$ cat src/rtl/mips_pkg.sv
// Shared types for the multicycle MIPS core's multiply/divide unit.
//   mdu_op_t    : operation selected by the control FSM on start
//   mdu_state_t : sequencing states of mult_div_unit
//   MDU_STEPS   : iteration count of one multiply/divide
package mips_pkg;

  localparam int MDU_STEPS = 32;

  typedef enum logic [1:0] {
    MDU_MULT  = 2'd0,
    MDU_MULTU = 2'd1,
    MDU_DIV   = 2'd2,
    MDU_DIVU  = 2'd3
  } mdu_op_t;

  typedef enum logic [1:0] {
    MDU_IDLE = 2'd0,
    MDU_RUN  = 2'd1,
    MDU_FIX  = 2'd2
  } mdu_state_t;

endpackage

$ cat src/rtl/mdu_sign_fix.sv
// Final sign correction for the multiply/divide unit (purely combinational).
//   mag         : unsigned result magnitude; {product} or {remainder, quotient}
//   op          : operation that produced mag
//   sign_a/b    : operand signs (only ever set for signed ops)
//   div_by_zero : divisor was zero
//   dividend    : dividend exactly as given, returned in HI on divide by zero
//   result      : {hi, lo} to commit
module mdu_sign_fix
  import mips_pkg::*;
#(
  parameter int DATA_WIDTH = 32
) (
  input  logic [2*DATA_WIDTH-1:0] mag,
  input  mdu_op_t                 op,
  input  logic                    sign_a,
  input  logic                    sign_b,
  input  logic                    div_by_zero,
  input  logic [DATA_WIDTH-1:0]   dividend,
  output logic [2*DATA_WIDTH-1:0] result
);

  logic                  is_div;
  logic                  neg;
  logic [DATA_WIDTH-1:0] quot;
  logic [DATA_WIDTH-1:0] rem;

  always_comb begin
    is_div = (op == MDU_DIV) || (op == MDU_DIVU);
    neg    = sign_a ^ sign_b;
    quot   = neg    ? -mag[DATA_WIDTH-1:0]            : mag[DATA_WIDTH-1:0];
    // Remainder follows the dividend's sign.
    rem    = sign_a ? -mag[2*DATA_WIDTH-1:DATA_WIDTH] : mag[2*DATA_WIDTH-1:DATA_WIDTH];
    if (!is_div)
      result = neg ? -mag : mag;
    else if (div_by_zero)
      result = {dividend, {DATA_WIDTH{1'b1}}};
    else
      result = {rem, quot};
  end

endmodule

$ cat src/rtl/mult_div_unit.sv
// Iterative HI/LO multiply/divide unit. Holds architectural HI/LO and runs
// MULT/MULTU (shift-add) and DIV/DIVU (restoring) in a fixed 34-edge sequence.
//   clk, reset       : clock, synchronous active-high reset
//   start, op        : begin op when idle
//   mthi, mtlo       : write rs_data to HI/LO when idle
//   rs_data, rt_data : operand A/dividend, operand B/divisor
//   busy, done       : operation in progress, one-cycle completion pulse
//   hi, lo           : architectural HI/LO
//
// state    | meaning
// MDU_IDLE | waiting; accepts start, mthi, mtlo
// MDU_RUN  | one multiply/divide step per edge, count down to 0
// MDU_FIX  | sign fixup, commit HI/LO, pulse done
module mult_div_unit
  import mips_pkg::*;
#(
  parameter int DATA_WIDTH = 32,
  parameter int STEPS      = MDU_STEPS
) (
  input  logic                  clk,
  input  logic                  reset,
  input  logic                  start,
  input  mdu_op_t               op,
  input  logic                  mthi,
  input  logic                  mtlo,
  input  logic [DATA_WIDTH-1:0] rs_data,
  input  logic [DATA_WIDTH-1:0] rt_data,
  output logic                  busy,
  output logic                  done,
  output logic [DATA_WIDTH-1:0] hi,
  output logic [DATA_WIDTH-1:0] lo
);

  localparam int W  = DATA_WIDTH;
  localparam int CW = $clog2(STEPS);

  mdu_state_t        state, state_next;
  logic [CW-1:0]     count;
  mdu_op_t           op_q;
  logic              sign_a, sign_b, div_by_zero;
  logic [W-1:0]      dividend, opb;
  logic [2*W-1:0]    acc, acc_step, fixed;
  logic [W-1:0]      hi_q, lo_q;
  logic              done_q;

  logic              is_signed, a_neg, b_neg;
  logic [W-1:0]      mag_a, mag_b;
  logic [W:0]        sum;
  logic [W:0]        rem_trial;
  logic              rem_ge;

  always_comb begin
    is_signed = (op == MDU_MULT) || (op == MDU_DIV);
    a_neg     = is_signed & rs_data[W-1];
    b_neg     = is_signed & rt_data[W-1];
    mag_a     = a_neg ? -rs_data : rs_data;
    mag_b     = b_neg ? -rt_data : rt_data;
  end

  // acc holds {partial product, multiplier} for multiply and
  // {partial remainder, dividend/quotient} for divide.
  always_comb begin
    sum       = {1'b0, acc[2*W-1:W]} + (acc[0] ? {1'b0, opb} : {(W+1){1'b0}});
    rem_trial = acc[2*W-1:W-1];
    rem_ge    = rem_trial >= {1'b0, opb};
    if (op_q == MDU_DIV || op_q == MDU_DIVU)
      // When rem_ge the difference is below opb, so W-bit wraparound is exact.
      acc_step = {rem_ge ? rem_trial[W-1:0] - opb : rem_trial[W-1:0], acc[W-2:0], rem_ge};
    else
      acc_step = {sum, acc[W-1:1]};
  end

  always_comb begin
    state_next = state;
    case (state)
      MDU_IDLE: if (start) state_next = MDU_RUN;
      MDU_RUN:  if (count == '0) state_next = MDU_FIX;
      MDU_FIX:  state_next = MDU_IDLE;
      default:  state_next = MDU_IDLE;
    endcase
  end

  always_ff @(posedge clk) begin
    if (reset) state <= MDU_IDLE;
    else       state <= state_next;
  end

  always_ff @(posedge clk) begin
    if (reset) begin
      count       <= '0;
      op_q        <= MDU_MULT;
      sign_a      <= 1'b0;
      sign_b      <= 1'b0;
      div_by_zero <= 1'b0;
      dividend    <= '0;
      opb         <= '0;
      acc         <= '0;
      hi_q        <= '0;
      lo_q        <= '0;
      done_q      <= 1'b0;
    end else begin
      done_q <= 1'b0;
      case (state)
        MDU_IDLE: begin
          if (start) begin
            op_q        <= op;
            sign_a      <= a_neg;
            sign_b      <= b_neg;
            div_by_zero <= (rt_data == '0);
            dividend    <= rs_data;
            opb         <= mag_b;
            acc         <= {{W{1'b0}}, mag_a};
            count       <= CW'(STEPS - 1);
          end else begin
            if (mthi) hi_q <= rs_data;
            if (mtlo) lo_q <= rs_data;
          end
        end
        MDU_RUN: begin
          acc   <= acc_step;
          count <= count - 1'b1;
        end
        MDU_FIX: begin
          {hi_q, lo_q} <= fixed;
          done_q       <= 1'b1;
        end
        default: ;
      endcase
    end
  end

  mdu_sign_fix #(.DATA_WIDTH(W)) u_sign_fix (
    .mag         (acc),
    .op          (op_q),
    .sign_a      (sign_a),
    .sign_b      (sign_b),
    .div_by_zero (div_by_zero),
    .dividend    (dividend),
    .result      (fixed)
  );

  assign busy = (state != MDU_IDLE);
  assign done = done_q;
  assign hi   = hi_q;
  assign lo   = lo_q;

endmodule

$ cat config.mk
export PLATFORM = asap7
export DESIGN_NAME = mult_div_unit
export DESIGN_NICKNAME = d
export VERILOG_FILES = /design/src/rtl/mips_pkg.sv /design/src/rtl/mdu_sign_fix.sv /design/src/rtl/mult_div_unit.sv
export SDC_FILE = /design/constraint.sdc
export NUM_CORES = 1
export LEC_CHECK = 0
export CORE_ASPECT_RATIO = 0.7
export CORE_MARGIN = 1.5
export CORE_UTILIZATION = 50
export CORNER = WC
export DETAILED_ROUTE_END_ITERATION = 10
export DONT_BUFFER_PORTS = 1
export PLACE_DENSITY = 0.68
export SLEW_MARGIN = 20
export SYNTH_ARGS = -nofsm -noshare
export SYNTH_HDL_FRONTEND = slang
export SYNTH_SLANG_ARGS = --single-unit
$ cat constraint.sdc
# times in ps, capacitances in fF
create_clock -name clk -period 1340 [get_ports clk]
set_input_delay 67 -clock clk [delete_from_list [all_inputs] [get_ports clk]]
set_output_delay 67 -clock clk [all_outputs]
set_load 0.5 [all_outputs]
==> results.py, run 1 <==
metrics = {
    "outcome": {
        "status": "finished clean",
    },
    "clocking": {
        "path_clk_slew_ps": 25,
        "cts_tree": "done",
        "htreeDepth": 1,
        "cts.sinks": 204,
        "cts_hold_repair.buffers": 63,
        "numCtsBuffers": 14,
        "clock_latency_ps": 120,
        "root_buffer": "BUFx8",
        "cts_max_path_buffers": 3,
        "cts_setup_buffers": 0,
    },
    "die": {
        "die_x_um": 32.06,
        "std_cell_rows": 74,
        "io_pins": 137,
        "die_h_um": 23.34,
        "initial_core_util": 0.5101,
        "core_um2": 579.4,
        "dieArea_um2": 748.3,
    },
    "drt": {
        "drc": 0,
        "wl_per_cell_um": 3.283,
        "viasPerCell": 9.318,
        "ant_nets": 0,
        "dr.pass1.iters": 4,
        "drt_iter0_markers": 631,
        "vias": 23724,
        "wl_mm": 8.359,
    },
    "worst_setup_path": {
        "critPathLaunch": "acc[0]",
        "rr_worst_depth": 13,
        "required_ps": 1433,
        "r2r_start": "acc[0]",
        "rrSetupSlack_ps": 472,
        "path_max_fanout": 21,
        "cp.arrival_ps": 961,
        "critPathCapture": "acc[61]",
        "path_class": "reg -> reg",
        "reg2reg_to": "acc[61]",
        "cp-end-kind": "register",
        "start_kind": "register",
    },
    "sta": {
        "maxSlewHeadroom": 0.2325,
        "hold_viol": 0,
        "grt_setup_unrepaired": "no",
        "timing.final.crit_share": 0.6480,
        "tightest_slew_ps": 245.6,
        "skew_ps": 10.40,
        "final.setup.tns_ps": 0,
        "setup_ws_ps": 471.7,
        "holdWs_ps": 2.755,
        "slew_violations": 0,
        "period_needed_ps": 868.3,
        "max_freq_mhz": 1152,
        "setup_violations": 0,
    },
    "placement": {
        "placed_cell_area_um2": 280.9,
        "dp_slack_ps": 481.2,
        "portBuffers": 0,
        "place.gp.congestion": 0.6272,
        "placed_cells": 2445,
        "hpwl_mm": 6.103,
    },
    "power": {
        "p_leak_nw": 3742,
        "power.density_nw_per_um2": 1829,
        "ir_drop_mv": 0.9823,
    },
    "cells_and_area": {
        "fin_nets": 2425,
        "final_area_um2": 293.4,
        "drive_gt1_frac": 0.4322,
        "instances_no_fill": 2546,
        "area_growth_pct": -0.7250,
        "diodes": 0,
    },
    "min_path": {
        "hold_path.class": "in -> reg",
    },
    "global_routing": {
        "grt_usage": 0.1275,
        "grt_pass1_wl_mm": 12.01,
        "grt_pass1_vias": 19720,
        "grt_start_max_net_pins": 90,
        "grt_overflow": 0,
    },
    "synthesis": {
        "synth_fp_nets": 2612,
        "syn_area_um2": 295.6,
        "postSynthCellCount": 2539,
        "ys_seq_elements": 204,
        "seq_area_frac_synth": 0.2013,
        "syn_avg_cell_area_um2": 0.1164,
        "yosys_warnings": 1,
        "yosysUniqueCellTypes": 45,
    },
    "run": {
        "maxCapViolCount": 0,
    },
}
through the flow:
step | util | total power [mW]
floorplan | - | 0.3818
global placement | 0.4848 | 0.3963
detailed placement | 0.4848 | 0.3973
CTS | 0.5038 | 0.5311
global route | 0.5064 | 0.5487
finish | 0.5064 | 0.5366
cell type report:
type / instances / area [um2]
tap: 186 / 5.424
clock buffer: 22 / 6.153
multi-input combinational: 1849 / 205.9
inverter: 185 / 8.179
sequential: 204 / 59.57
clock inverter: 2 / 0.1750
fill: 3017 / 286.0
timing repair buffer: 98 / 7.990
Yosys cell counts (all sizes together):
master	instances	area, um2
BUF	301	22.07
AO21	267	23.36
XNOR2	259	41.55
DFFHQN	204	59.49
INV	185	8.092
OA211	170	19.83
AND2	138	12.07
OA21	125	12.76
NAND2	120	10.56
NOR2	110	9.681
OR3	99	8.661
AND3	95	8.311
OR2	80	6.998
MAJ	47	6.167
AO221	40	5.832
AOI21	40	4.666
XOR2	37	5.934
AND4	35	3.572
AOI211	30	5.249
OAI21	29	3.383
OR4	28	2.931
AO32	23	2.683
AND5	16	1.866
AO222	9	1.575
AO22	9	1.181
OAI22	9	1.312
OR5	8	0.9331
OA22	6	0.8748
AO31	4	0.9331
OA31	4	0.8748
AO211	2	0.4666
AOI22	2	0.2916
FA	2	0.4082
NAND3	2	0.3208
AO33	1	0.1458
AOI221	1	0.2041
NOR3	1	0.1604
OA222	1	0.1750
report_power, final:
part	leakage, nW	switching (mW)	internal [mW]
combinational	3040	0.0992	0.118
clock	135	0.0562	0.0766
sequential	562	0.0221	0.160
total	3740	0.178	0.355
worst min path at each step:
stage / startpoint / endpoint / depth (start not counted)
after floorplan: rs_data[26] / lo[26] / 2
after global placement: reset / hi[8] / 1
after detailed placement: reset / hi[30] / 1
after CTS: rs_data[4] / dividend[4] / 2
after global routing: rs_data[23] / acc[23] / 3
final: rs_data[11] / acc[11] / 3
cells by family after synthesis:
logic type / synth area share
AO/OA/AOI/OAI: 0.2903
XOR/XNOR: 0.1607
adder cells (fa/ha/maj): 0.02225
buffers and inverters: 0.1021
flip-flops: 0.2013
AND/OR/NAND/NOR: 0.2235
sequential cells by signal, indices dropped and copies added (netlist names):
signal and count:
acc 64, count 5, div_by_zero 1, dividend 32, done 1, hi 32, lo 32, op_q 1
opb 32, sign_a 1, sign_b 1, state 2
placed cells by master, fill, tap and decap left out, drive strengths merged, types with 16 or more instances in the layout:
cell	n
MAJ	47
AO32	23
OR3	99
AND4	35
AO21	267
AND5	16
OA211	170
XNOR2	259
OAI21	29
BUF	120
OA21	125
AOI211	30
OR2	80
AO221	40
NOR2	110
DFFHQN	204
NAND2	120
AND2	138
INV	187
OR4	28
XOR2	37
AND3	95
AOI21	40
metal layers:
layer | wire length [um] | GRT usage | part of all wire | vias up
M1 | - | - | - | 8369
M2 | 3240 | 0.3330 | 0.39 | 12922
M3 | 3481 | 0.2219 | 0.42 | 2207
M4 | 1395 | 0.04834 | 0.17 | 218
M5 | 240 | 0.02098 | 0.029 | 6
M6 | 0 | 0 | 0 | 2
M7 | 0 | 0 | 0 | -
critical path: stages (launching register included):
cell and delay, ps:
DFFHQNx3 156, OR3x1 80, FAx1 55, INVx1 41, OR4x1 63, OA21x2 31
AO211x2 43, AO33x2 65, OA222x2 64, OAI21x1 51, AO221x1 64, XNOR2x2 59
NAND2x1 16, AO32x1 42
Power figures use the tool's default switching activity.
==> inputs of run 2 (changes only) <==
==> constraint.sdc (replaced) <==
# times in ps, capacitances in fF
create_clock -name clk -period 880 [get_ports clk]
set_input_delay 44 -clock clk [delete_from_list [all_inputs] [get_ports clk]]
set_output_delay 44 -clock clk [all_outputs]
set_load 0.5 [all_outputs]
==> results.py, run 2 (synthesis gave the netlist of run 1 again) <==
metrics = {
    "worst_setup_path": {
        "cp-end-kind": "register",
        "critical_path_buf_inv_count": 1,
        "start_kind": "register",
        "critPathLaunch": "acc[0]",
        "required_ps": 977,
        "path_class": "reg -> reg",
        "cp.arrival_ps": 899,
        "r2r_start": "acc[0]",
        "critPathTopFamily": "compound AO/OA/AOI/OAI gates",
        "critPathMaxStageDelay_ps": 131,
        "worstPathCellList": "OR3x1 -> FAx1 -> INVx1 -> AO21x1 -> AO221x1 -> AO211x2 -> AO33x2 -> OA222x2 -> OAI21x1 -> AO221x1 -> XNOR2x2 -> NAND2x1 -> AO32x1",
        "path_max_fanout": 9,
        "cp_slowest_cell": "DFFHQNx3",
        "cp_common_cell": "AO221x1",
    },
    "global_routing": {
        "grt_overflow": 0,
        "grt_pass1_vias": 20404,
        "grt_usage": 0.1312,
        "grt_pass1_wl_mm": 12.32,
        "grt_start_max_net_pins": 89,
    },
    "die": {
        "initial_core_util": 0.5101,
        "std_cell_rows": 74,
        "die_h_um": 23.34,
        "io_pins": 137,
        "die_x_um": 32.06,
        "dieArea_um2": 748.3,
        "core_um2": 579.4,
    },
    "clocking": {
        "cts_max_path_buffers": 3,
        "root_buffer": "BUFx8",
        "htreeDepth": 1,
        "path_clk_slew_ps": 25,
        "clock_latency_ps": 125,
        "cts_tree": "done",
        "numCtsBuffers": 14,
        "cts.sinks": 204,
    },
    "cells_and_area": {
        "diodes": 0,
        "top_register": "acc",
        "fin_nets": 2553,
        "layout_commonest_cell": "AO21x1",
        "final_cell_mix": "266 x AO21x1, 258 x XNOR2x2, 212 x BUFx2, 200 x DFFHQNx1, 181 x INVx1",
        "largest_reg_flops": 64,
        "drive_gt1_frac": 0.4612,
        "area_growth_pct": 2.314,
    },
    "power": {
        "power.density_nw_per_um2": 2706,
        "ir_drop_mv": 1.496,
        "p_total_uw": 818.2,
        "p_leak_nw": 3907,
    },
    "outcome": {
        "status": "complete, but fails checks",
        "failed_checks": "hold timing",
    },
    "drt": {
        "wl_per_cell_um": 3.182,
        "wl_m4_mm": 1.518,
        "dr.pass1.iters": 4,
        "wl_m2_mm": 3.188,
        "drt_iter0_markers": 634,
        "wl_mm": 8.506,
        "ant_nets": 0,
        "wl_m3_mm": 3.587,
        "vias": 24168,
        "drc": 0,
        "viasPerCell": 9.042,
    },
    "sta": {
        "tightest_slew_ps": 249.3,
        "slew_violations": 0,
        "setup_violations": 0,
        "skew_ps": 15.36,
        "holdWs_ps": -0.7335,
        "timing.final.crit_share": 0.9114,
        "grt_setup_unrepaired": "no",
        "maxSlewHeadroom": 0.2209,
        "hold_viol": 1,
        "max_freq_mhz": 1247,
        "period_needed_ps": 802.0,
    },
    "placement": {
        "hpwl_mm": 6.261,
        "portBuffers": 0,
        "place.gp.congestion": 0.6120,
    },
    "min_path": {
        "hold_path.class": "in -> reg",
        "worstHoldStart": "reset",
    },
    "run": {
        "maxCapViolCount": 0,
    },
}
[run 2: changes by cell type in the layout (fill, tap and decap cells not counted)]
cell and delta:
BUFx4f +2, BUFx3 +4, CKINVDCx5p33 +1, BUFx6f +4, BUFx24 -1, BUFx5 -2, BUFx10 -2, BUFx2 +122
BUFx16f -1
[run 2: worst paths after layout]
kind	to	slack, ps	depth (start not counted)
setup / recovery	acc[61]	78	13
hold / removal	acc[8]	-0.7	2
setup reg to reg	acc[61]	78	13
hold reg to reg	hi[28]	85	1
[run 2: per-layer routing]
| layer | global-route usage | share of wire | up-vias |
|---|---|---|---|
| M2 | 0.3303 | 0.37 | 13084 |
| M1 | - | - | 8623 |
| M4 | 0.06008 | 0.18 | 204 |
| M6 | 0 | 0 | 0 |
| M3 | 0.2339 | 0.42 | 2257 |
| M5 | 0.01773 | 0.025 | 0 |
| M7 | 0 | 0 | - |
[run 2: timing repair]
| action | CTS | global route |
|---|---|---|
| endpoints found under the hold margin | 151 | 3 |
| setup buffers | 0 | 0 |
| hold buffers | 127 | 2 |
[run 2: layout make-up]
cell class | count | area, um2
clock buffers | 20 | 5.642
clock inverters | 3 | 0.4957
multi-input cells | 1849 | 205.9
inverters | 185 | 8.179
fillers | 3006 | 277.0
flip-flops and latches | 204 | 59.57
well taps | 186 | 5.424
repair buffers | 226 | 17.16
[run 2: through the flow]
step                      area [um2]  std cells  setup TNS, ps  worst slack [ps]  utilization
after detailed placement       286.5       2519              0             58.67       0.4945
after global placement         286.5       2519              0             63.53       0.4945
final                          302.4       2673              0             78.00       0.5219
after CTS                      302.0       2669              0             88.00       0.5213
after global routing           302.4       2673              0             67.06       0.5219
after floorplan                296.6       2539         -12.65            -12.65            -
[run 2: where the power goes]
part	internal (mW)	leakage [nW]	switching, mW
clock	0.108	126	0.0861
sequential	0.244	562	0.0240
combinational	0.186	3220	0.166
total	0.538	3910	0.276
==> inputs of run 3 (changes only) <==
--- a/config.mk
+++ b/config.mk
@@ -7,11 +7,11 @@
 export LEC_CHECK = 0
 export CORE_ASPECT_RATIO = 0.7
 export CORE_MARGIN = 1.5
-export CORE_UTILIZATION = 50
+export CORE_UTILIZATION = 58
 export CORNER = WC
 export DETAILED_ROUTE_END_ITERATION = 10
 export DONT_BUFFER_PORTS = 1
-export PLACE_DENSITY = 0.68
+export PLACE_DENSITY = 0.76
 export SLEW_MARGIN = 20
 export SYNTH_ARGS = -nofsm -noshare
 export SYNTH_HDL_FRONTEND = slang
==> results.py, run 3 (synthesis gave the netlist of run 1 again) <==
metrics = {
    "cells_and_area": {
        "seqCellArea_um2": 59.57,
        "fin_nets": 2546,
        "top_register": "acc",
        "area_growth_pct": 2.190,
        "largest_reg_flops": 64,
        "diodes": 0,
        "multi_input_area_um2": 205.9,
        "final_cell_mix": "266 x AO21x1, 258 x XNOR2x2, 201 x BUFx2, 200 x DFFHQNx1, 181 x INVx1",
        "final_area_um2": 302.0,
        "nFillCells": 2636,
        "drive_gt1_frac": 0.4597,
        "layout_commonest_cell": "AO21x1",
    },
    "clocking": {
        "cts_tree": "done",
        "root_buffer": "BUFx8",
        "path_clk_slew_ps": 24,
        "cts_hold_repair.buffers": 125,
        "cts.sinks": 204,
        "numCtsBuffers": 14,
        "cts_setup_buffers": 0,
        "cts_max_path_buffers": 3,
        "clock_latency_ps": 124,
        "htreeDepth": 1,
    },
    "sta": {
        "skew_ps": 13.27,
        "tightest_slew_ps": 270.1,
        "setup_violations": 0,
        "period_needed_ps": 809.7,
        "grt_setup_unrepaired": "no",
        "timing.final.crit_share": 0.9202,
        "maxSlewHeadroom": 0.1560,
        "max_freq_mhz": 1235,
        "setup_ws_ps": 70.25,
        "slew_violations": 0,
        "hold_viol": 0,
    },
    "worst_setup_path": {
        "cp_slowest_cell": "DFFHQNx3",
        "cp.arrival_ps": 918,
        "start_kind": "register",
        "cp_common_cell": "BUFx6f",
        "critPathMaxStageDelay_ps": 117,
        "path_max_fanout": 77,
        "cp-end-kind": "register",
        "critical_path_buf_inv_count": 3,
        "path_class": "reg -> reg",
        "critPathTopFamily": "compound AO/OA/AOI/OAI gates",
        "required_ps": 989,
        "worstPathCellList": "BUFx6f -> INVx2 -> BUFx6f -> OA21x2 -> OR3x1 -> AND3x1 -> OAI22x1 -> AOI21x1 -> OAI21x1 -> AND5x1 -> OR2x2 -> XNOR2x2 -> AO222x2",
    },
    "die": {
        "initial_core_util": 0.5888,
        "std_cell_rows": 69,
        "die_x_um": 29.98,
        "dieArea_um2": 656.2,
        "core_um2": 502.0,
        "io_pins": 137,
        "die_h_um": 21.89,
    },
    "drt": {
        "dr.pass1.iters": 6,
        "wl_m3_mm": 3.530,
        "drc": 0,
        "wl_mm": 8.279,
        "viasPerCell": 9.108,
        "drt_iter0_markers": 681,
        "wl_m2_mm": 2.918,
        "ant_nets": 0,
        "wl_m4_mm": 1.599,
        "wl_per_cell_um": 3.121,
        "vias": 24163,
    },
    "power": {
        "ir_drop_mv": 1.881,
        "p_total_uw": 810.5,
        "power.density_nw_per_um2": 2683,
        "p_leak_nw": 3916,
    },
    "placement": {
        "dp_slack_ps": 67.68,
        "placed_cell_area_um2": 285.8,
        "portBuffers": 0,
        "hpwl_mm": 6.014,
        "place.gp.congestion": 0.6295,
    },
    "global_routing": {
        "grt_pass1_vias": 20473,
        "grt_pass1_wl_mm": 12.00,
        "grt_usage": 0.1442,
        "grt_overflow": 0,
        "grt_start_max_net_pins": 89,
    },
    "outcome": {
        "status": "finished clean",
    },
    "min_path": {
        "hold_path.class": "in -> reg",
    },
    "run": {
        "maxCapViolCount": 0,
    },
}
[run 3: changes by cell type in the layout (fill, tap and decap cells not counted), moves of 2 or more]
cell / change
BUFx10: +2
BUFx2: -11
BUFx3: -2
BUFx5: +3
[run 3: path summary, 6_finish.rpt]
check        startpoint  endpoint  slack [ps]  cells past startpoint
min reg2reg      hi[24]    hi[24]          87                      1
max              acc[0]   acc[62]          70                     13
min          rt_data[0]    opb[0]           2                      3
max reg2reg      acc[0]   acc[62]          70                     13
[run 3: final cells by class]
type                            instances  area share
Clock buffer                           18     0.01699
Clock inverter                          5    0.003089
Inverter                              185     0.02708
Multi-Input combinational cell       1849      0.6818
Sequential cell                       204      0.1972
Tap cell                              173     0.01670
Timing Repair Buffer                  219     0.05711
[run 3: per-layer routing]
metal | share of wire | vias up | GRT usage
M4 | 0.19 | 254 | 0.06735
M6 | 0.0011 | 0 | 0
M7 | 0 | - | 0
M5 | 0.027 | 13 | 0.02060
M2 | 0.35 | 12948 | 0.3625
M3 | 0.43 | 2339 | 0.2570
M1 | - | 8609 | -
[run 3: where the power goes]
part / switching (mW) / total [mW] / internal (mW)
logic: 0.165 / 0.355 / 0.186
registers: 0.0245 / 0.269 / 0.244
clock network: 0.0874 / 0.187 / 0.0995
total: 0.277 / 0.810 / 0.530
[run 3: per-stage QoR]
stage | setup TNS, ps | utilization | hold slack, ps | std cells
floorplan | -12.65 | - | 57.85 | 2539
global placement | 0 | 0.5689 | 44.57 | 2498
finish | 0 | 0.6017 | 2.193 | 2653
CTS | 0 | 0.5997 | 0.03142 | 2648
detailed placement | 0 | 0.5693 | 45.08 | 2500
global route | 0 | 0.6017 | 0.1235 | 2653
[run 3: worst min-delay path: stages]
cell and delay [ps]:
BUFx2 23, OA211x2 46, BUFx2 30
